The PDK used here is ASAP7 with modified .lib files: the timing, capacitance and power values were changed, while the .lef, .gds and wire RC files are unchanged. All results below are for the modified .lib, and differ from what the original PDK gives.

File: src/rtl/fetch_stage.sv
// fetch_stage: instruction-fetch stage of the pipelined MIPS core.
// Owns the PC, drives the instruction-memory read request, and owns the
// IF/ID pipeline register that feeds the decoder. A one-entry skid buffer
// absorbs an instruction returned while decode is stalled. Branch/jump
// redirects squash younger work, and fetch stops after a HALT opcode.
//
// Ports:
//   CLK, RST             clock; synchronous active-high reset
//   iREN, iaddr          instruction read enable / address (iaddr == PC)
//   ihit, iload          memory response valid / instruction word
//   stall                decode cannot accept; IF/ID holds
//   redirect, target     taken branch/jump and its destination
//   ifid_valid/instr/pc/npc  IF/ID register contents
//   halted               HALT fetched, fetch stopped
//
// Flow state is implied by two flags rather than an explicit encoding:
//   FETCH  = !skid_valid && !halted
//   FULL   =  skid_valid
//   HALTED =  halted
module fetch_stage #(
    parameter logic [31:0] PC_INIT = 32'h0000_0000,
    parameter logic [5:0]  HALT_OP = 6'b111111
) (
    input  logic        CLK,
    input  logic        RST,
    output logic        iREN,
    output logic [31:0] iaddr,
    input  logic        ihit,
    input  logic [31:0] iload,
    input  logic        stall,
    input  logic        redirect,
    input  logic [31:0] target,
    output logic        ifid_valid,
    output logic [31:0] ifid_instr,
    output logic [31:0] ifid_pc,
    output logic [31:0] ifid_npc,
    output logic        halted
);

    logic [31:0] pc;
    logic        skid_valid;
    logic [31:0] skid_instr;
    logic [31:0] skid_pc;
    logic        accept;
    logic        is_halt;

    // No new request while the skid is occupied: that guarantees the skid
    // is never filled and drained in the same cycle.
    assign iREN    = !RST && !halted && !skid_valid;
    assign accept  = iREN && ihit && !redirect;
    assign is_halt = (iload[31:26] == HALT_OP);
    assign iaddr   = pc;

    always_ff @(posedge CLK) begin
        if (RST) begin
            pc         <= PC_INIT;
            ifid_valid <= 1'b0;
            ifid_instr <= '0;
            ifid_pc    <= '0;
            ifid_npc   <= '0;
            skid_valid <= 1'b0;
            skid_instr <= '0;
            skid_pc    <= '0;
            halted     <= 1'b0;
        end else if (redirect) begin
            // Squash wins over stall and over a HALT accepted this cycle.
            pc         <= {target[31:2], 2'b00};
            ifid_valid <= 1'b0;
            skid_valid <= 1'b0;
            halted     <= 1'b0;
        end else begin
            if (accept) begin
                pc <= pc + 32'd4;
                if (is_halt)
                    halted <= 1'b1;
            end

            if (!stall) begin
                if (skid_valid) begin
                    ifid_valid <= 1'b1;
                    ifid_instr <= skid_instr;
                    ifid_pc    <= skid_pc;
                    ifid_npc   <= skid_pc + 32'd4;
                    skid_valid <= 1'b0;
                end else if (accept) begin
                    ifid_valid <= 1'b1;
                    ifid_instr <= iload;
                    ifid_pc    <= pc;
                    ifid_npc   <= pc + 32'd4;
                end else begin
                    ifid_valid <= 1'b0;
                end
            end else if (accept) begin
                // Decode is stalled: park the returned word in the skid.
                skid_valid <= 1'b1;
                skid_instr <= iload;
                skid_pc    <= pc;
            end
        end
    end

endmodule

File: config.mk
export PLATFORM = asap7
export DESIGN_NAME = fetch_stage
export DESIGN_NICKNAME = d
export VERILOG_FILES = /design/src/rtl/fetch_stage.sv
export SDC_FILE = /design/constraint.sdc
export NUM_CORES = 1
export LEC_CHECK = 0
export ABC_CLOCK_PERIOD_IN_PS = 510
export BC_NLDM_LIB_FILES = /design/modified/asap7sc7p5t_AO_RVT_FF_nldm_211120.lib /design/modified/asap7sc7p5t_INVBUF_RVT_FF_nldm_220122.lib /design/modified/asap7sc7p5t_OA_RVT_FF_nldm_211120.lib /design/modified/asap7sc7p5t_SIMPLE_RVT_FF_nldm_211120.lib /design/modified/asap7sc7p5t_SEQ_RVT_FF_nldm_220123.lib
export BUFFER_PORTS_ARGS = -buffer_cell BUFx2_ASAP7_75t_R
export CAP_MARGIN = 40
export CORE_AREA = 1.2 1.2 27.1 14.4
export CORNER = BC
export CTS_CLUSTER_SIZE = 12
export DETAILED_ROUTE_END_ITERATION = 10
export DIE_AREA = 0 0 28.3 15.6
export PLACE_DENSITY = 0.68
export SLEW_MARGIN = 20
export SYNTH_ARGS = -nofsm -noshare
export SYNTH_HDL_FRONTEND = slang
export SYNTH_SLANG_ARGS = --single-unit
File: constraint.sdc
# times in ps, capacitances in fF
create_clock -name CLK -period 510 [get_ports CLK]
set_clock_uncertainty 15 [all_clocks]
set_input_delay 102 -clock CLK [delete_from_list [all_inputs] [get_ports CLK]]
set_output_delay 102 -clock CLK [all_outputs]
set_load 1 [all_outputs]
File: asap7_excerpts/config.mk
# From asap7/config.mk (excerpt)
# A value set with ?= is a default, which the design's own settings replace.
export DONT_USE_CELLS          = *x1p*_ASAP7* *xp*_ASAP7*
export DONT_USE_CELLS          += SDF* ICG*
export IO_PLACER_H             ?= M4
export IO_PLACER_V             ?= M5
export MIN_ROUTING_LAYER       ?= M2
export MIN_CLK_ROUTING_LAYER   ?= M4
export MAX_ROUTING_LAYER       ?= M7
File: asap7_excerpts/tech.lef
# From asap7/lef/asap7_tech_1x_201209.lef (excerpt)
LAYER M2
  TYPE ROUTING ;
  DIRECTION HORIZONTAL ;
  WIDTH 0.018 ;
  PITCH 0.045 0.036 ;
END M2
LAYER M3
  TYPE ROUTING ;
  DIRECTION VERTICAL ;
  PITCH 0.036 ;
  WIDTH 0.018 ;
END M3
LAYER M4
  TYPE ROUTING ;
  DIRECTION HORIZONTAL ;
  PITCH 0.048 ;
  WIDTH 0.024 ;
END M4
LAYER M5
  TYPE ROUTING ;
  DIRECTION VERTICAL ;
  PITCH 0.048 ;
  WIDTH 0.024 ;
END M5
LAYER M6
  TYPE ROUTING ;
  DIRECTION HORIZONTAL ;
  PITCH 0.064 ;
  WIDTH 0.032 ;
END M6
LAYER M7
  TYPE ROUTING ;
  DIRECTION VERTICAL ;
  PITCH 0.064 ;
  WIDTH 0.032 ;
  TYPE ROUTING ;
  DIRECTION VERTICAL ;
END M7
# From asap7/lef/asap7sc7p5t_28_R_1x_220121a.lef (excerpt)
SITE asap7sc7p5t
  CLASS CORE ;
  SIZE 0.054 BY 0.270 ;
END asap7sc7p5t
File: asap7_excerpts/setRC.tcl
# From asap7/setRC.tcl (excerpt)
# kohm/um and fF/um, for estimates until the routed wires are extracted.
set_layer_rc -layer M2 -resistance 4.62311E-02 -capacitance 1.84542E-01
set_layer_rc -layer M3 -resistance 3.63251E-02 -capacitance 1.53955E-01
set_layer_rc -layer M4 -resistance 2.03083E-02 -capacitance 1.89434E-01
set_layer_rc -layer M5 -resistance 1.93005E-02 -capacitance 1.71593E-01
set_layer_rc -layer M6 -resistance 1.18619E-02 -capacitance 1.76146E-01
set_layer_rc -layer M7 -resistance 1.25311E-02 -capacitance 1.47030E-01
set_wire_rc -signal -resistance 3.23151E-02 -capacitance 1.73323E-01
set_wire_rc -clock -resistance 5.13971E-02 -capacitance 1.44549E-01
File: asap7_excerpts/modified/cells.lib
/* modified .lib: these are not the original PDK's values */
/* An excerpt, not the whole library; the values are the modified ones that the flow read. Cells:
   for some kinds of gate, the type with the most instances after synthesis (run 1). Some cells of
   the worst setup path after synthesis (run 1) are included. Some of that path's arcs have their
   delay table, with only the index points near the path's slews and loads. Of an arc's conditions,
   only those that set its delay on the path are kept. The other tables are samples, cut to their
   first index points. Units and nominal conditions, the same in each file, are given once.
   Everything else is left out. */
/* /design/modified/asap7sc7p5t_AO_RVT_FF_nldm_211120.lib (modified) */
library (asap7sc7p5t_AO_RVT_FF_nldm_211120) {
  delay_model : table_lookup;
  capacitive_load_unit (1,ff);
  leakage_power_unit : "1pW";
  time_unit : "1ps";
  voltage_unit : "1V";
  nom_voltage : 0.77;
  lu_table_template (delay_template_7x7_x1) {
    variable_1 : input_net_transition;
    variable_2 : total_output_net_capacitance;
  }
  cell (AOI211x1_ASAP7_75t_R) {
    area : 0.17496;
    leakage_power () {
      value : 52.8659;
    }
    pin (Y) {
      direction : output;
      function : "(!A1 * !B * !C) + (!A2 * !B * !C)";
      timing () {
        related_pin : "A1";
        timing_sense : negative_unate;
        timing_type : combinational;
        cell_rise (delay_template_7x7_x1) {
          index_1 ("5, 10, 20");
          index_2 ("0.72, 1.44");
          values ( \
            "11.1669, 14.3632", \
            "12.3858, 15.5968", \
            "14.1845, 17.6303" \
          );
        }
      }
    }
    pin (A1) {
      direction : input;
      capacitance : 0.998189;
      rise_capacitance : 0.988739;
      fall_capacitance : 0.998189;
    }
    pin (A2) {
      direction : input;
      capacitance : 1.08673;
      rise_capacitance : 1.06949;
      fall_capacitance : 1.08673;
    }
    pin (B) {
      direction : input;
      capacitance : 1.06283;
      rise_capacitance : 1.04505;
      fall_capacitance : 1.06283;
    }
    pin (C) {
      direction : input;
      capacitance : 1.15505;
      rise_capacitance : 1.15505;
      fall_capacitance : 1.15325;
    }
  }
}
/* /design/modified/asap7sc7p5t_INVBUF_RVT_FF_nldm_220122.lib (modified) */
library (asap7sc7p5t_INVBUF_RVT_FF_nldm_211120) {
  lu_table_template (delay_template_7x7_x1) {
    variable_1 : input_net_transition;
    variable_2 : total_output_net_capacitance;
  }
  power_lut_template (power_template_7x7_x1) {
    variable_1 : input_transition_time;
    variable_2 : total_output_net_capacitance;
  }
  cell (BUFx2_ASAP7_75t_R) {
    area : 0.0729;
    leakage_power () {
      value : 74.8016;
    }
    pin (Y) {
      direction : output;
      function : "A";
      internal_power () {
        related_pin : "A";
        rise_power (power_template_7x7_x1) {
          index_1 ("5, 10");
          index_2 ("1.44, 2.88, 5.76");
          values ( \
            "0.216295, 0.226165, 0.236642", \
            "0.20982, 0.218415, 0.228389" \
          );
        }
      }
    }
    pin (A) {
      direction : input;
      capacitance : 0.55396;
      rise_capacitance : 0.55396;
      fall_capacitance : 0.553638;
    }
  }
  cell (BUFx6f_ASAP7_75t_R) {
    area : 0.1458;
    pin (Y) {
      direction : output;
      function : "A";
      timing () {
        related_pin : "A";
        timing_sense : positive_unate;
        timing_type : combinational;
        cell_fall (delay_template_7x7_x1) {
          index_1 ("10, 20, 40");
          index_2 ("5.76, 11.52, 23.04");
          values ( \
            "27.2711, 32.2959, 41.1267", \
            "32.9142, 37.8469, 46.6728", \
            "41.1138, 46.2753, 55.2916" \
          );
        }
      }
    }
    pin (A) {
      direction : input;
      capacitance : 1.27983;
      rise_capacitance : 1.27983;
      fall_capacitance : 1.27644;
    }
  }
  cell (INVx1_ASAP7_75t_R) {
    area : 0.04374;
    leakage_power () {
      value : 38.161;
    }
    pin (Y) {
      direction : output;
      function : "!A";
      timing () {
        related_pin : "A";
        timing_sense : negative_unate;
        timing_type : combinational;
        cell_rise (delay_template_7x7_x1) {
          index_1 ("5, 10");
          index_2 ("0.72, 1.44, 2.88");
          values ( \
            "6.33211, 8.73981, 13.4545", \
            "8.13408, 10.7901, 15.4835" \
          );
        }
      }
    }
    pin (A) {
      direction : input;
      capacitance : 0.642693;
      rise_capacitance : 0.642657;
      fall_capacitance : 0.642693;
    }
  }
}
/* /design/modified/asap7sc7p5t_OA_RVT_FF_nldm_211120.lib (modified) */
library (asap7sc7p5t_OA_RVT_FF_nldm_211120) {
  lu_table_template (delay_template_7x7_x1) {
    variable_1 : input_net_transition;
    variable_2 : total_output_net_capacitance;
  }
  power_lut_template (power_template_7x7_x1) {
    variable_1 : input_transition_time;
    variable_2 : total_output_net_capacitance;
  }
  cell (OA211x2_ASAP7_75t_R) {
    area : 0.11664;
    leakage_power () {
      value : 164.805;
    }
    pin (Y) {
      direction : output;
      function : "(A1 * B * C) + (A2 * B * C)";
      timing () {
        related_pin : "B";
        timing_sense : positive_unate;
        timing_type : combinational;
        when : "(A1 * A2 * C)";
        cell_fall (delay_template_7x7_x1) {
          index_1 ("10, 20");
          index_2 ("1.44, 2.88");
          values ( \
            "41.8179, 46.2464", \
            "46.6346, 51.0693" \
          );
        }
      }
      internal_power () {
        related_pin : "C";
        when : "(!A1 * A2 * B)";
        rise_power (power_template_7x7_x1) {
          index_1 ("5, 10");
          index_2 ("1.44, 2.88");
          values ( \
            "0.222521, 0.228338", \
            "0.220458, 0.226078" \
          );
        }
      }
    }
    pin (A1) {
      direction : input;
      capacitance : 0.422109;
      rise_capacitance : 0.418578;
      fall_capacitance : 0.422109;
    }
    pin (A2) {
      direction : input;
      capacitance : 0.444927;
      rise_capacitance : 0.444652;
      fall_capacitance : 0.444927;
    }
    pin (B) {
      direction : input;
      capacitance : 0.340873;
      rise_capacitance : 0.340873;
      fall_capacitance : 0.335627;
    }
    pin (C) {
      direction : input;
      capacitance : 0.348864;
      rise_capacitance : 0.348864;
      fall_capacitance : 0.342531;
    }
  }
  cell (OA21x2_ASAP7_75t_R) {
    area : 0.10206;
    pin (Y) {
      direction : output;
      function : "(A1 * B) + (A2 * B)";
      timing () {
        related_pin : "A2";
        timing_sense : positive_unate;
        timing_type : combinational;
        cell_fall (delay_template_7x7_x1) {
          index_1 ("10, 20");
          index_2 ("1.44, 2.88");
          values ( \
            "28.1634, 31.9117", \
            "32.7832, 36.5497" \
          );
        }
      }
    }
    pin (A1) {
      direction : input;
      capacitance : 0.482318;
      rise_capacitance : 0.475894;
      fall_capacitance : 0.482318;
    }
    pin (A2) {
      direction : input;
      capacitance : 0.505822;
      rise_capacitance : 0.505822;
      fall_capacitance : 0.505768;
    }
    pin (B) {
      direction : input;
      capacitance : 0.49633;
      rise_capacitance : 0.49633;
      fall_capacitance : 0.490817;
    }
  }
}
/* /design/modified/asap7sc7p5t_SIMPLE_RVT_FF_nldm_211120.lib (modified) */
library (asap7sc7p5t_SIMPLE_RVT_FF_nldm_250407) {
  lu_table_template (delay_template_7x7) {
    variable_1 : input_net_transition;
    variable_2 : total_output_net_capacitance;
  }
  cell (AND3x1_ASAP7_75t_R) {
    area : 0.08748;
    cell_leakage_power : 76.7339;
    leakage_power () {
      value : 76.7339;
    }
    pin (Y) {
      direction : output;
      function : "(A * B * C)";
      timing () {
        related_pin : "A";
        timing_sense : positive_unate;
        timing_type : combinational;
        cell_rise (delay_template_7x7) {
          index_1 ("5, 10, 20");
          index_2 ("0.72, 1.44");
          values ( \
            "26.2964, 30.5703", \
            "28.3928, 32.6429", \
            "32.5484, 36.8208" \
          );
        }
      }
    }
    pin (A) {
      direction : input;
      capacitance : 0.483458;
      rise_capacitance : 0.482792;
      fall_capacitance : 0.483458;
    }
    pin (B) {
      direction : input;
      capacitance : 0.453211;
      rise_capacitance : 0.453211;
      fall_capacitance : 0.444944;
    }
    pin (C) {
      direction : input;
      capacitance : 0.477609;
      rise_capacitance : 0.477609;
      fall_capacitance : 0.468774;
    }
  }
  cell (NAND2x1_ASAP7_75t_R) {
    area : 0.08748;
    cell_leakage_power : 70.8321;
    leakage_power () {
      value : 70.8321;
    }
    pin (Y) {
      direction : output;
      function : "(!A) + (!B)";
      timing () {
        related_pin : "A";
        timing_sense : negative_unate;
        timing_type : combinational;
        cell_rise (delay_template_7x7) {
          index_1 ("5, 10");
          index_2 ("0.72, 1.44");
          values ( \
            "10.9345, 13.7577", \
            "13.2455, 16.0856" \
          );
        }
      }
    }
    pin (A) {
      direction : input;
      capacitance : 1.15451;
      rise_capacitance : 1.15451;
      fall_capacitance : 1.11848;
    }
    pin (B) {
      direction : input;
      capacitance : 1.15619;
      rise_capacitance : 1.15447;
      fall_capacitance : 1.15619;
    }
  }
  cell (NOR2x1_ASAP7_75t_R) {
    area : 0.08748;
    cell_leakage_power : 61.4697;
    leakage_power () {
      value : 61.4697;
    }
    pin (Y) {
      direction : output;
      function : "(!A * !B)";
      timing () {
        related_pin : "A";
        timing_sense : negative_unate;
        timing_type : combinational;
        cell_rise (delay_template_7x7) {
          index_1 ("5, 10");
          index_2 ("0.72, 1.44, 2.88");
          values ( \
            "7.68816, 9.82867, 14.0152", \
            "9.06912, 11.278, 15.4855" \
          );
        }
      }
    }
    pin (A) {
      direction : input;
      capacitance : 1.11123;
      rise_capacitance : 1.07381;
      fall_capacitance : 1.11123;
    }
    pin (B) {
      direction : input;
      capacitance : 1.12627;
      rise_capacitance : 1.12627;
      fall_capacitance : 1.12427;
    }
  }
  cell (OR2x2_ASAP7_75t_R) {
    area : 0.08748;
    cell_leakage_power : 76.8953;
    leakage_power () {
      value : 76.8953;
    }
    pin (Y) {
      direction : output;
      function : "(A) + (B)";
    }
    pin (A) {
      direction : input;
      capacitance : 0.585601;
      rise_capacitance : 0.572741;
      fall_capacitance : 0.585601;
    }
    pin (B) {
      direction : input;
      capacitance : 0.583483;
      rise_capacitance : 0.583483;
      fall_capacitance : 0.5829;
    }
  }
  cell (OR4x1_ASAP7_75t_R) {
    area : 0.10206;
    pin (Y) {
      direction : output;
      function : "(A) + (B) + (C) + (D)";
      timing () {
        related_pin : "D";
        timing_sense : positive_unate;
        timing_type : combinational;
        cell_fall (delay_template_7x7) {
          index_1 ("20, 40, 80");
          index_2 ("0.72, 1.44, 2.88");
          values ( \
            "54.4461, 60.0977, 69.3132", \
            "59.1042, 64.8758, 74.2242", \
            "65.7803, 71.7052, 81.2871" \
          );
        }
      }
    }
    pin (A) {
      direction : input;
      capacitance : 0.670069;
      rise_capacitance : 0.670069;
      fall_capacitance : 0.668488;
    }
    pin (B) {
      direction : input;
      capacitance : 0.625918;
      rise_capacitance : 0.614187;
      fall_capacitance : 0.625918;
    }
    pin (C) {
      direction : input;
      capacitance : 0.624581;
      rise_capacitance : 0.611659;
      fall_capacitance : 0.624581;
    }
    pin (D) {
      direction : input;
      capacitance : 0.643052;
      rise_capacitance : 0.629003;
      fall_capacitance : 0.643052;
    }
  }
  cell (OR4x2_ASAP7_75t_R) {
    area : 0.11664;
    pin (Y) {
      direction : output;
      function : "(A) + (B) + (C) + (D)";
      timing () {
        related_pin : "C";
        timing_sense : positive_unate;
        timing_type : combinational;
        cell_fall (delay_template_7x7) {
          index_1 ("10, 20");
          index_2 ("2.88, 5.76");
          values ( \
            "69.2245, 79.5047", \
            "72.6115, 82.8917" \
          );
        }
      }
    }
    pin (A) {
      direction : input;
      capacitance : 0.670092;
      rise_capacitance : 0.670092;
      fall_capacitance : 0.668921;
    }
    pin (B) {
      direction : input;
      capacitance : 0.626249;
      rise_capacitance : 0.614318;
      fall_capacitance : 0.626249;
    }
    pin (C) {
      direction : input;
      capacitance : 0.623917;
      rise_capacitance : 0.611477;
      fall_capacitance : 0.623917;
    }
    pin (D) {
      direction : input;
      capacitance : 0.642309;
      rise_capacitance : 0.628333;
      fall_capacitance : 0.642309;
    }
  }
  cell (OR5x1_ASAP7_75t_R) {
    area : 0.11664;
    pin (Y) {
      direction : output;
      function : "(A) + (B) + (C) + (D) + (E)";
      timing () {
        related_pin : "D";
        timing_sense : positive_unate;
        timing_type : combinational;
        cell_fall (delay_template_7x7) {
          index_1 ("40, 80");
          index_2 ("0.72, 1.44");
          values ( \
            "71.3285, 77.6111", \
            "78.8085, 85.2857" \
          );
        }
      }
    }
    pin (A) {
      direction : input;
      capacitance : 0.578687;
      rise_capacitance : 0.578687;
      fall_capacitance : 0.576745;
    }
    pin (B) {
      direction : input;
      capacitance : 0.532928;
      rise_capacitance : 0.521306;
      fall_capacitance : 0.532928;
    }
    pin (C) {
      direction : input;
      capacitance : 0.530883;
      rise_capacitance : 0.518698;
      fall_capacitance : 0.530883;
    }
    pin (D) {
      direction : input;
      capacitance : 0.531298;
      rise_capacitance : 0.518165;
      fall_capacitance : 0.531298;
    }
    pin (E) {
      direction : input;
      capacitance : 0.572882;
      rise_capacitance : 0.558913;
      fall_capacitance : 0.572882;
    }
  }
  cell (TIELOx1_ASAP7_75t_R) {
    area : 0.04374;
    cell_leakage_power : 1.29353;
    leakage_power () {
      value : 1.29353;
    }
    pin (L) {
      direction : output;
      function : "0";
    }
  }
  cell (XNOR2x2_ASAP7_75t_R) {
    area : 0.16038;
    cell_leakage_power : 132.754;
    leakage_power () {
      value : 132.754;
    }
    pin (Y) {
      direction : output;
      function : "(A * B) + (!A * !B)";
      timing () {
        related_pin : "A";
        timing_sense : non_unate;
        timing_type : combinational;
        cell_rise (delay_template_7x7) {
          index_1 ("5, 10, 20");
          index_2 ("1.44, 2.88");
          values ( \
            "33.1765, 36.8043", \
            "35.0251, 38.6616", \
            "38.2606, 41.8925" \
          );
        }
      }
    }
    pin (A) {
      direction : input;
      capacitance : 0.779213;
      rise_capacitance : 0.774598;
      fall_capacitance : 0.779213;
    }
    pin (B) {
      direction : input;
      capacitance : 0.730325;
      rise_capacitance : 0.730325;
      fall_capacitance : 0.661116;
    }
  }
}
/* /design/modified/asap7sc7p5t_SEQ_RVT_FF_nldm_220123.lib (modified) */
library (asap7sc7p5t_SEQ_RVT_FF_nldm_220123) {
  lu_table_template (delay_template_7x7) {
    variable_1 : input_net_transition;
    variable_2 : total_output_net_capacitance;
  }
  power_lut_template (passive_power_template_7x1) {
    variable_1 : input_transition_time;
  }
  cell (DFFHQNx1_ASAP7_75t_R) {
    area : 0.2916;
    leakage_power () {
      value : 236.596;
    }
    pin (QN) {
      direction : output;
      function : "IQN";
      timing () {
        related_pin : "CLK";
        timing_sense : non_unate;
        timing_type : rising_edge;
        cell_fall (delay_template_7x7) {
          index_1 ("5, 10, 20");
          index_2 ("1.44, 2.88, 5.76");
          values ( \
            "67.6412, 78.5588, 95.3042", \
            "70.5293, 81.4495, 98.1931", \
            "75.6626, 86.5713, 103.32" \
          );
        }
      }
    }
    pin (CLK) {
      direction : input;
      capacitance : 0.51157;
      rise_capacitance : 0.5071;
      fall_capacitance : 0.51157;
      internal_power () {
        when : "(!D * !QN)";
        fall_power (passive_power_template_7x1) {
          index_1 ("5, 10, 20");
          values ( \
            "0.795632, 0.78921, 0.783494" \
          );
        }
      }
    }
    pin (D) {
      direction : input;
      capacitance : 0.608923;
      rise_capacitance : 0.608923;
      fall_capacitance : 0.606871;
    }
    ff (IQN,IQNN) {
      clocked_on : "CLK";
      next_state : "!D";
    }
  }
}
The following results are with the modified .lib, not the original.
Cells and area after synthesis (run 1), for the excerpt's cell types
Instances and area: DFFHQNx1 (count 187, area of all instances 54.529 sq um); BUFx2 (count 175, area of all instances 12.758 sq um); OA211x2 (count 147, area of all instances 17.146 sq um); INVx1 (count 133, area of all instances 5.817 sq um); NAND2x1 (count 118, area of all instances 10.323 sq um); AOI211x1 (count 72, area of all instances 12.597 sq um); OA21x2 (count 46, area of all instances 4.695 sq um); OR2x2 (count 41, area of all instances 3.587 sq um); AND3x1 (count 26, area of all instances 2.274 sq um); OR4x1 (count 22, area of all instances 2.245 sq um); XNOR2x2 (count 20, area of all instances 3.208 sq um); NOR2x1 (count 20, area of all instances 1.750 sq um); OR5x1 (count 10, area of all instances 1.166 sq um); BUFx6f (count 2, area of all instances 0.292 sq um); OR4x2 (count 2, area of all instances 0.233 sq um); TIELOx1 (count 1, area of all instances 0.044 sq um); types not in the excerpt (15) (count 164, area of all instances 16.825 sq um); total (count 1186, area of all instances 149.489 sq um).

Cell delays on the worst setup path before layout (run 1)
Ideal clock, no wire load.

Kind: register to register. Clock arrival at the launching flip-flop: 0.0 ps.

Arc by arc: DFFHQNx1 (pins CLK->QN, transitions rise->fall, slew at the input 0.0 ps, output load 3.81 fF, arc delay 81.1 ps, arrival at the output 81.1 ps); OR5x1 (pins D->Y, transitions fall->fall, slew at the input 55.0 ps, output load 1.28 fF, arc delay 79.1 ps, arrival at the output 160.1 ps); BUFx6f (pins A->Y, transitions fall->fall, slew at the input 29.7 ps, output load 6.34 fF, arc delay 37.4 ps, arrival at the output 197.5 ps); OR3x2 (pins B->Y, transitions fall->fall, slew at the input 17.4 ps, output load 2.53 fF, arc delay 56.5 ps, arrival at the output 254.0 ps); BUFx6f (pins A->Y, transitions fall->fall, slew at the input 26.5 ps, output load 7.49 fF, arc delay 37.1 ps, arrival at the output 291.1 ps); OR4x2 (pins C->Y, transitions fall->fall, slew at the input 18.9 ps, output load 4.54 fF, arc delay 78.1 ps, arrival at the output 369.2 ps); OR4x1 (pins D->Y, transitions fall->fall, slew at the input 40.5 ps, output load 0.34 fF, arc delay 56.1 ps, arrival at the output 425.3 ps); OA211x2 (pins B->Y, transitions fall->fall, slew at the input 17.4 ps, output load 0.51 fF, arc delay 42.5 ps, arrival at the output 467.8 ps); OA21x2 (pins A2->Y, transitions fall->fall, slew at the input 13.8 ps, output load 0.61 fF, arc delay 27.8 ps, arrival at the output 495.6 ps).

Arrival time: 495.6 ps. Required time: 474.1 ps. Setup slack: -21.5 ps.

The following results are with the modified .lib, not the original.
==> results of run 1 <==
worst max-delay path, cell delays in order (launching register included):
cell      delay (ps)
DFFHQNx1          93
OR5x1             96
OR3x2             76
BUFx3             46
OR3x1             54
AO21x1            26
OR4x1             58
AOI21x1           14
cells in the mapped netlist:
master	n	share of area, %
OAI21x1	21	1.6
AO22x1	1	0.088
AND2x2	18	1.1
OR5x1	10	0.78
XOR2x2	11	1.2
OR2x2	41	2.4
XNOR2x2	20	2.1
OA211x2	147	11
AND3x1	26	1.5
OA21x2	46	3.1
AO31x2	1	0.16
AO32x1	8	0.62
OR4x2	2	0.16
BUFx2	175	8.5
AO221x1	3	0.29
NAND2x1	118	6.9
NOR2x1	20	1.2
OR3x1	37	2.2
BUFx3	5	0.29
NOR3x1	2	0.21
AO21x1	44	2.6
BUFx6f	2	0.20
AND4x1	4	0.27
OAI22x1	1	0.098
OR4x1	22	1.5
OR3x2	2	0.14
AOI211x1	72	8.4
TIELOx1	1	0.029
INVx1	133	3.9
DFFHQNx1	187	36
AOI21x1	6	0.47
placed cells by master (no fill, tap or decap), drive strengths merged:
master,netlist,layout
OAI21,21,21
AO21,44,44
OAI22,1,1
CKINVDC,0,6
AO22,1,1
XOR2,11,11
AND4,4,4
OA21,46,46
XNOR2,20,20
AOI21,6,6
AO32,8,8
AO221,3,3
AO31,1,1
AND3,26,26
INV,133,136
OR5,10,10
TIELO,1,6
OR4,24,24
AOI211,72,72
NAND2,118,118
OR2,41,41
OR3,39,39
BUF,182,325
NOR3,2,2
OA211,147,147
AND2,18,18
DFFHQN,187,187
NOR2,20,20
kinds of logic after synthesis:
| logic type | count (synthesis) | synth area share [%] |
|---|---|---|
| compound gates | 350 | 29.0 |
| buf+inv | 315 | 12.9 |
| other cells | 1 | 0.0293 |
| flops | 187 | 36.5 |
| simple gates | 302 | 18.3 |
| xor+xnor | 31 | 3.33 |
registers in the layout, indices dropped and copies added, names as in the netlist:
| register | flops |
|---|---|
| skid_pc | 30 |
| ifid_valid | 1 |
| halted | 1 |
| iaddr | 30 |
| ifid_npc | 30 |
| skid_instr | 32 |
| ifid_instr | 32 |
| skid_valid | 1 |
| ifid_pc | 30 |
layout make-up:
| class | instances | area, um^2 |
|---|---|---|
| Timing Repair Buffer | 302 | 24.3 |
| Inverter | 133 | 5.85 |
| Sequential cell | 187 | 54.6 |
| Clock buffer | 23 | 7.41 |
| Fill cell | 1704 | 160 |
| Tie cell | 6 | 0.262 |
| Clock inverter | 9 | 2.30 |
| Tap cell | 121 | 3.53 |
| Multi-Input combinational cell | 683 | 75.9 |
layer usage:
| metal | share of wire [%] | track usage, % |
|---|---|---|
| M2 | 41 | 25.7 |
| M3 | 42 | 17.8 |
| M4 | 13 | 4.36 |
| M5 | 4.5 | 3.00 |
| M6 | 0 | 0 |
| M7 | 0 | 0 |
final timing paths:
path,from,to
worst max-delay path,iaddr[6],iaddr[18]
worst min register to register,ifid_npc[11],ifid_npc[11]
worst min-delay path,iload[12],skid_instr[12]
worst max register to register,iaddr[6],iaddr[18]
power breakdown:
| group | internal, uW | switching (uW) | leakage (uW) |
|---|---|---|---|
| sequential | 626 | 14.9 | 0.0483 |
| clock | 438 | 265 | 0.00763 |
| combinational | 80.2 | 79.7 | 0.0822 |
metrics by stage:
| stage | area (um^2) | setup WS [ps] | instances | utilization [%] | TNS (ps) |
|---|---|---|---|---|---|
| after global routing | 174 | 2.60 | 1464 | 52.0 | 0 |
| after floorplan | 150 | -21.5 | 1191 | - | -21.5 |
| final | 174 | 9.20 | 1464 | 52.0 | 0 |
| after CTS | 174 | 15.6 | 1464 | 52.0 | 0 |
| after detailed placement | 162 | 12.6 | 1401 | 48.5 | 0 |
| after global placement | 162 | 15.7 | 1399 | 48.3 | 0 |
==> metrics.log, run 1 <==
[metrics] MaxCap Viol Count: 0
[metrics] synthesis warning total: 1
[metrics] worst-case hold slack: 4.37 ps
[metrics] std cell rows: 48
[metrics] placer congestion estimate: 0.581
[metrics] final net count: 1399
[metrics] number of top-level pins: 200
[metrics] cell area after technology mapping: approximately 150 um^2
[metrics] clk root buf: BUFx8
[metrics] clock slew at reported path FFs: 23 ps
[metrics] M4 routed wirelength: 482 um
[metrics] mean post-synth cell area: about 0.13 um^2
[metrics] number of global-route vias before repair: between 10000 and 15000
[metrics] n_diodes: 0
[metrics] final critical-path share of the clock period: between 90% and 100%
[metrics] share of final-layout standard cells stronger than drive strength 1: a little under half
[metrics] first-pass iteration count of the detailed router: 4
[metrics] hold-fix buffer count after cts: 31
[metrics] number of failing setup endpoints in the final timing report: 0
[metrics] number of input and output port buffers inserted: approximately 190
[metrics] routed vias: 11579
[metrics] initial standard-cell utilization of the core: 44.7%
[metrics] M2 WL: approximately 1600 um
[metrics] die area: between 400 and 500 um^2
[metrics] highest clock rate: about 2 GHz
[metrics] CORE AREA: 335 um^2
[metrics] GRT Util Overall: 10.3%
[metrics] antenna-violating nets left: 0
[metrics] RSZ-0062 raised after global routing: false
[metrics] CTS H-tree lvls: 4
[metrics] clock net sink count: about 190
[metrics] number of buffers added for setup after CTS: 0
[metrics] detailed-route wire length: 3860 um
[metrics] number of max-slew violations in the final report: 0
[metrics] static leakage power: about 0.14 uW
[metrics] slew at the pin with the worst max-slew slack: 225 ps
[metrics] Unique masters post-synth: 31
[metrics] remaining global-route overflow: 0
[metrics] number of gates resized after CTS: 0
[metrics] post-detailed-placement half-perimeter wirelength: around 2700 um
[metrics] DR iter-0 viols: about 280
[metrics] Post-Syn Instances: 1186
[metrics] Routed WL per cell: approximately 2.6 um
[metrics] number of cells traversed by the worst hold path: 2
[metrics] area delta synth->final: 16.5%
[metrics] Inserted Clock Buffers: 17
[metrics] maximum number of pins on one net before global-route repair: 63
[metrics] post-route minimum period: roughly 500 ps
[metrics] clock tree from TritonCTS: done
[metrics] type of the most critical hold path: input pin to register
[metrics] WS Path Type: register to register
[metrics] via density per instance: roughly 7.9
[metrics] arrival time reported for the critical path endpoint: 577 ps
[metrics] chip width: between 20 and 30 um
[metrics] path depth of the worst reg2reg path: 7
[metrics] PwrDens: ~8600 nW/um^2
[metrics] Startpoint Class: register
[metrics] setup slack, reg-to-reg: 9 ps
[metrics] sum of M3 wire segment lengths after detailed routing: 1620 um
[metrics] crit-path max FO: 6
[metrics] required time at the worst-slack endpoint: between 500 and 600 ps
[metrics] post-route total power: ~1500 uW
[metrics] wire length of the first global-routing pass: between 5000 and 6000 um
[metrics] number of failing hold endpoints at the final stage: 0
[metrics] fraction of the yosys area taken by sequential cells: about 36%
[metrics] post-synthesis register bit count: around 190
[metrics] drt drc: 0
[metrics] die height: between 15 and 20 um
[metrics] result of the run: completed
[metrics] sort of element at the end of the critical path: register
[metrics] maximum clock insertion buffer count: 2
[metrics] IR drop worst, VDD: roughly 3.8 mV
[metrics] Max-slew headroom: 29.8%
[metrics] Skew-Pair Late Insertion Delay: between 100 and 150 ps
(Power assumes the default switching activity.)
==> run 2: changes to the inputs <==
--- a/config.mk
+++ b/config.mk
@@ -9,13 +9,12 @@
 export BC_NLDM_LIB_FILES = /design/modified/asap7sc7p5t_AO_RVT_FF_nldm_211120.lib /design/modified/asap7sc7p5t_INVBUF_RVT_FF_nldm_220122.lib /design/modified/asap7sc7p5t_OA_RVT_FF_nldm_211120.lib /design/modified/asap7sc7p5t_SIMPLE_RVT_FF_nldm_211120.lib /design/modified/asap7sc7p5t_SEQ_RVT_FF_nldm_220123.lib
 export BUFFER_PORTS_ARGS = -buffer_cell BUFx2_ASAP7_75t_R
 export CAP_MARGIN = 40
-export CORE_AREA = 1.2 1.2 27.1 14.4
+export CORE_AREA = 1 1 26.9 14.2
 export CORNER = BC
 export CTS_CLUSTER_SIZE = 12
 export DETAILED_ROUTE_END_ITERATION = 10
-export DIE_AREA = 0 0 28.3 15.6
-export PLACE_DENSITY = 0.68
-export SLEW_MARGIN = 20
+export DIE_AREA = 0 0 27.9 15.2
+export PLACE_DENSITY = 0.79
 export SYNTH_ARGS = -nofsm -noshare
 export SYNTH_HDL_FRONTEND = slang
 export SYNTH_SLANG_ARGS = --single-unit
The following results are with the modified .lib, not the original.
==> metrics.log, run 2 (synthesis results as in run 1) <==
[metrics] GRT Util Overall: 10.7% (+0.40 points)
[metrics] Startpoint Class: register
[metrics] final net count: 1385 (-1.0%)
[metrics] sum of negative setup slack: 0 ps (unchanged)
[metrics] Max-slew headroom: 24.1% (-5.7 points)
[metrics] required time at the worst-slack endpoint: 586 ps (about the same)
[metrics] Skew-Pair Late Insertion Delay: 115 ps (-2 ps)
[metrics] std cell rows: 48 (unchanged)
[metrics] post-route minimum period: 497 ps (-4.15 ps)
[metrics] Inserted Clock Buffers: 17 (unchanged)
[metrics] sort of element at the end of the critical path: register
[metrics] DR iter-0 viols: 369 (+32%)
[metrics] share of total power in the clock network: 44.5% (-2.2 points)
[metrics] post-detailed-placement half-perimeter wirelength: 2680 um (-2.3%)
[metrics] number of failing setup endpoints in the final timing report: 0 (unchanged)
[metrics] wire length of the first global-routing pass: 5690 um (-0.35%)
[metrics] area delta synth->final: 15.3%
[metrics] Most Crowded Layer GR: M2
[metrics] share of final-layout standard cells stronger than drive strength 1: 46.1% (-0.56 points)
[metrics] die height: 15.2 um (-2.6%)
[metrics] CTS H-tree lvls: 4 (unchanged)
[metrics] number of failing hold endpoints at the final stage: 0 (unchanged)
[metrics] MaxCap Viol Count: 0 (unchanged)
[metrics] static leakage power: 0.136 uW (-1.8%)
[metrics] post-route total power: 1440 uW (-4.1%)
[metrics] maximum clock insertion buffer count: 2 (unchanged)
[metrics] chip width: 27.9 um (-1.4%)
[metrics] IR drop worst, VDD: 3.18 mV (-16%)
[metrics] Global Route M2 Usage: 27.0% (+1.3 points)
[metrics] maximum number of pins on one net before global-route repair: 94 (+49%)
[metrics] switching share of total power: 24.8% (+0.85 points)
[metrics] clock slew at reported path FFs: 23 ps (about the same)
[metrics] Routed WL per cell: 2.60 um (-1.3%)
[metrics] number of buffers added for setup after CTS: 0 (unchanged)
[metrics] commonest cells after routing, fill and taps aside: BUFx2, DFFHQNx1, OA211x2, INVx1, NAND2x1
[metrics] M3 GRT Util: 18.9% (+1.1 points)
[metrics] first-pass iteration count of the detailed router: 4 (unchanged)
[metrics] initial standard-cell utilization of the core: 44.6% (-0.093 points)
[metrics] reported net switching power: 357 uW (-0.74%)
[metrics] number of global-route vias before repair: 10298 (+1.2%)
[metrics] commonest non-fill, non-tap cell in the layout: BUFx2
[metrics] clock net sink count: 187 (unchanged)
[metrics] crit-path max FO: 8 (+2)
[metrics] worst-case hold slack: 3.86 ps (-0.507 ps)
[metrics] WS Path Type: register to register
[metrics] part of the power in combinational logic: 11.1% (+0.5 points)
[metrics] remaining global-route overflow: 0 (unchanged)
[metrics] arrival time reported for the critical path endpoint: 573 ps (-4 ps)
[metrics] detailed-route wire length: 3770 um (-2.3%)
[metrics] result of the run: completed
[metrics] Internal Pwr Total: 1080 uW (-5.2%)
[metrics] type of the most critical hold path: input pin to register
[metrics] final critical-path share of the clock period: 97.4% (-0.81 points)
[metrics] die area: 424 um^2 (-3.9%)
[metrics] clk root buf: BUFx8
[metrics] number of max-slew violations in the final report: 0 (unchanged)
[metrics] slew at the pin with the worst max-slew slack: 243 ps (+18.4 ps)
[metrics] via density per instance: 7.97 (+0.79%)
[metrics] PwrDens: 8360 nW/um^2 (-3.2%)
[metrics] highest clock rate: 2.01 GHz (+0.84%)
[metrics] clock tree from TritonCTS: done
[metrics] number of input and output port buffers inserted: 191 (unchanged)
[metrics] number of top-level pins: 200 (unchanged)
[metrics] sequential fraction of design power: 44.5% (+1.9 points)
[metrics] leading registers by flop count: ifid_instr x32, skid_instr x32
[metrics] antenna-violating nets left: 0 (unchanged)
[metrics] placer congestion estimate: 0.587 (+1.1%)
[metrics] routed vias: 11559 (-0.17%)
[metrics] drt drc: 0 (unchanged)
[metrics] n_diodes: 0 (unchanged)
[metrics] setup slack, reg-to-reg: 13 ps (+4 ps)
[metrics] GR Layer Usage M4: 4.02% (-0.33 points)
[metrics] CORE AREA: 335 um^2 (+0.21%)
[metrics] RSZ-0062 raised after global routing: false
## run 2: cell count changes in the layout (fill, tap and decap cells not counted)
cell,before,now
BUFx3,66,59
BUFx24,4,1
BUFx12f,1,0
CKINVDCx8,3,2
INVx3,0,1
CKINVDCx5p33,1,2
BUFx12,1,2
BUFx16f,17,18
CKINVDCx6p67,2,3
BUFx2,221,214
## run 2: worst max-delay path, stage by stage, from the launching register on
cell and delay [ps]:
DFFHQNx1 79, OR5x1 85, BUFx3 51, OR4x1 80, OR3x1 68, XNOR2x2 39
OA211x2 38, AOI211x1 15
## run 2: power by group through the flow
stage | Clock, uW | Sequential, uW | Combinational [uW]
after floorplan | 0 | 666 | 111
after global placement | 0 | 665 | 152
after detailed placement | 0 | 665 | 153
after CTS | 646 | 641 | 158
after global routing | 663 | 642 | 167
final | 641 | 641 | 160
## run 2: final timing paths
kind / startpoint / endpoint / cells after the start
worst min-delay path: iload[0] / skid_instr[0] / 2
worst max-delay path: iaddr[3] / iaddr[23] / 7
worst max register to register: iaddr[3] / iaddr[23] / 7
worst min register to register: ifid_instr[18] / ifid_instr[18] / 1
## run 2: layout make-up
type / count / area, um^2
inverter: 133 / 5.85
clock inverter: 11 / 2.73
timing repair buffer: 288 / 23.3
tap: 121 / 3.53
multi-input combinational: 683 / 75.9
fill: 1693 / 163
sequential: 187 / 54.6
clock buffer: 21 / 6.33
tie: 6 / 0.262
## run 2: per-layer routing
metal,vias up,part of all wire [%],wire (um)
M1,4253,-,-
M4,166,13,503
M2,6185,40,1500
M3,955,43,1620
M5,0,3.8,144
M6,0,0,0
M7,-,0,0
## run 2: repair_timing
action,4_1_cts,5_1_grt
hold endpoints to repair,22,2
hold buffers,22,2
gates resized for setup,0,0
## run 2: metrics by stage
stage                     setup slack [ps]  instances  utilization (%)  area (um^2)
after floorplan                      -21.5       1191                -          150
after CTS                             10.6       1446             51.2          172
after global routing                  1.05       1450             51.4          172
final                                 13.4       1450             51.4          172
after global placement                23.2       1392             48.0          161
after detailed placement              22.1       1392             48.0          161
==> run 3: changes to the inputs <==
--- a/config.mk
+++ b/config.mk
@@ -14,7 +14,9 @@
 export CTS_CLUSTER_SIZE = 12
 export DETAILED_ROUTE_END_ITERATION = 10
 export DIE_AREA = 0 0 27.9 15.2
-export PLACE_DENSITY = 0.79
+export GPL_TIMING_DRIVEN = 0
+export PLACE_DENSITY_LB_ADDON = 0.1
+export SETUP_SLACK_MARGIN = 30.0
 export SYNTH_ARGS = -nofsm -noshare
 export SYNTH_HDL_FRONTEND = slang
 export SYNTH_SLANG_ARGS = --single-unit
The following results are with the modified .lib, not the original.
==> metrics.log, run 3 (synthesis results as in run 1) <==
[metrics] result of the run: finished with violations
[metrics] violations in the final reports: negative setup slack
[metrics] number of global-route vias before repair: 10715 (+4.0%)
[metrics] n_diodes: 0 (unchanged)
[metrics] clk root buf: BUFx8
[metrics] crit-path max FO: 6 (-2)
[metrics] crit path buf inv count: 4 (+3)
[metrics] CTS H-tree lvls: 4 (unchanged)
[metrics] post-route standard cell area excluding fillers: 180 um^2 (+4.5%)
[metrics] highest clock rate: 1.95 GHz (-3.2%)
[metrics] share of total power in the clock network: 43.7% (-0.8 points)
[metrics] chip width: 27.9 um (unchanged)
[metrics] drt drc: 0 (unchanged)
[metrics] share of the core filled with cells: 53.7% (+2.3 points)
[metrics] initial standard-cell utilization of the core: 44.6% (unchanged)
[metrics] required time at the worst-slack endpoint: 595 ps (+9 ps)
[metrics] GRT Util Overall: 13.2% (+2.5 points)
[metrics] die height: 15.2 um (unchanged)
[metrics] switching share of total power: 23.1% (-1.7 points)
[metrics] PwrDens: 8000 nW/um^2 (-4.3%)
[metrics] final critical-path share of the clock period: 101% (+3.2 points)
[metrics] detailed-route wire length: 4730 um (+25%)
[metrics] fill count: 1876 (+11%)
[metrics] wire length of the first global-routing pass: 6610 um (+16%)
[metrics] non-filler instance count after layout: 1579 (+8.9%)
[metrics] IR drop worst, VDD: 3.10 mV (-2.6%)
[metrics] arrival time reported for the critical path endpoint: 598 ps (+26 ps)
[metrics] DR iter-0 viols: 282 (-24%)
[metrics] number of failing hold endpoints at the final stage: 0 (unchanged)
[metrics] static leakage power: 0.145 uW (+6.5%)
[metrics] type of the most critical hold path: input pin to register
[metrics] CP max-delay cell: OR5x1
[metrics] Startpoint Class: register
[metrics] share of final-layout standard cells stronger than drive strength 1: 51.1% (+5.0 points)
[metrics] remaining global-route overflow: 0 (unchanged)
[metrics] largest stage delay on the critical path: 83 ps (-2 ps)
[metrics] Skew-Pair Late Insertion Delay: 116 ps (about the same)
[metrics] reported net switching power: 333 uW (-6.7%)
[metrics] GR Layer Usage M4: 5.56% (+1.5 points)
[metrics] commonest non-fill, non-tap cell in the layout: BUFx2
[metrics] M3 GRT Util: 21.2% (+2.3 points)
[metrics] routed vias: 12617 (+9.2%)
[metrics] number of max-slew violations in the final report: 0 (unchanged)
[metrics] Global Route M2 Usage: 35.7% (+8.7 points)
[metrics] cell family with most CP delay: simple AND/OR/NAND/NOR gates
[metrics] Internal Pwr Total: 1110 uW (+2.2%)
[metrics] Inserted Clock Buffers: 17 (unchanged)
[metrics] sequential fraction of design power: 44.7% (+0.2 points)
[metrics] Routed WL per cell: 2.99 um (+15%)
[metrics] final setup margin: -3.12 ps (-16.5 ps)
[metrics] instance area after placement: 167 um^2 (+3.9%)
[metrics] Max-slew headroom: 66.4% (+42 points)
[metrics] clock tree from TritonCTS: done
[metrics] post-detailed-placement half-perimeter wirelength: 3510 um (+31%)
[metrics] antenna-violating nets left: 0 (unchanged)
[metrics] number of failing setup endpoints in the final timing report: 1 (+1)
[metrics] CORE AREA: 335 um^2 (unchanged)
[metrics] maximum clock insertion buffer count: 2 (unchanged)
[metrics] clock slew at reported path FFs: 21 ps (-2 ps)
[metrics] leading registers by flop count: ifid_instr x32, skid_instr x32
[metrics] maximum number of pins on one net before global-route repair: 17 (-82%)
[metrics] final net count: 1517 (+9.5%)
[metrics] std cell rows: 48 (unchanged)
[metrics] die area: 424 um^2 (unchanged)
[metrics] post-route minimum period: 513 ps (+16.5 ps)
[metrics] area delta synth->final: 20.5%
[metrics] post-route total power: 1440 uW (about the same)
[metrics] WS Path Type: register to register
[metrics] Top cell by count, worst path: BUFx3
[metrics] number of input and output port buffers inserted: 190 (-0.52%)
[metrics] worst-case hold slack: 5.82 ps (+1.97 ps)
[metrics] clock net sink count: 187 (unchanged)
[metrics] placer congestion estimate: 0.620 (+5.6%)
[metrics] part of the power in combinational logic: 11.6% (+0.5 points)
[metrics] Placed Cells: 1502 (+7.9%)
[metrics] MaxCap Viol Count: 0 (unchanged)
[metrics] via density per instance: 7.99 (+0.24%)
[metrics] slew at the pin with the worst max-slew slack: 108 ps (-135 ps)
[metrics] list of cells traversed by the critical path: BUFx3, OR4x1, BUFx3, OR5x1, BUFx6f, OR3x1, XOR2x2, OA211x2, BUFx3
[metrics] Most Crowded Layer GR: M2
[metrics] RSZ-0062 raised after global routing: true
[metrics] commonest cells after routing, fill and taps aside: BUFx2, DFFHQNx1, OA211x2, INVx1, NAND2x1
[metrics] number of top-level pins: 200 (unchanged)
[metrics] first-pass iteration count of the detailed router: 4 (unchanged)
[metrics] sort of element at the end of the critical path: register
[run 3: changes by cell type in the layout (fill, tap and decap cells not counted), moves of 3 or more]
cell          before  now
CKINVDCx6p67       3    0
BUFx3             59   53
BUFx2            214  351
DFFHQNx1         186  183
BUFx4f             1    6
DFFHQNx2           0    4
[run 3: worst register-to-register path: cells and delay by family, from the launching register on]
family	cells	stage delay, ps
AND/OR/NAND/NOR	3	195
buffers and inverters	4	143
flip-flops	1	69
XOR/XNOR	1	49
AO/OA/AOI/OAI	1	30
[run 3: final timing paths]
check             endpoint  cells after the start  slack (ps)     startpoint
max           ifid_npc[25]                      9          -3     skid_pc[2]
min              iaddr[12]                      3           6     target[12]
max reg2reg   ifid_npc[25]                      9          -3     skid_pc[2]
min reg2reg  ifid_instr[0]                      1          55  ifid_instr[0]
[run 3: stage by stage]
step / setup TNS [ps] / setup WS, ps
4_1_cts: 0 / 0.0236
2_1_floorplan: -21.5 / -21.5
5_1_grt: -34.3 / -11.2
6_report: -3.12 / -3.12
3_5_place_dp: -1507 / -57.5
3_3_place_gp: -1584 / -59.4
[run 3: power by group through the flow]
stage / Combinational [uW] / Sequential, uW / Clock (uW)
finish: 167 / 644 / 629
CTS: 165 / 644 / 630
global placement: 159 / 669 / 0
floorplan: 111 / 666 / 0
detailed placement: 159 / 669 / 0
global route: 174 / 645 / 649
[run 3: final cells by class]
type / instances / area, um^2 / area share (%)
Buffer: 179 / 14.2 / 7.90
Tap cell: 121 / 3.53 / 1.96
Multi-Input combinational cell: 683 / 75.7 / 42.0
Clock inverter: 2 / 0.190 / 0.105
Sequential cell: 187 / 54.6 / 30.3
Clock buffer: 27 / 7.22 / 4.01
Timing Repair Buffer: 241 / 18.6 / 10.3
Inverter: 133 / 5.82 / 3.23
Tie cell: 6 / 0.262 / 0.146
[run 3: what timing repair did]
action                                  CTS  global route
endpoints found under the setup margin   83            84
gates resized for setup                  26            15
endpoints found under the hold margin     6             2
hold buffers                              6             2
pin swaps                                35            17
setup buffers                            31            12
[run 3: routing by layer]
layer  share of wire [%]  wire length, um
M2                    43             2050
M3                    40             1870
M4                    14              664
M5                   3.1              147
M6                 0.021                1
M7                     0                0
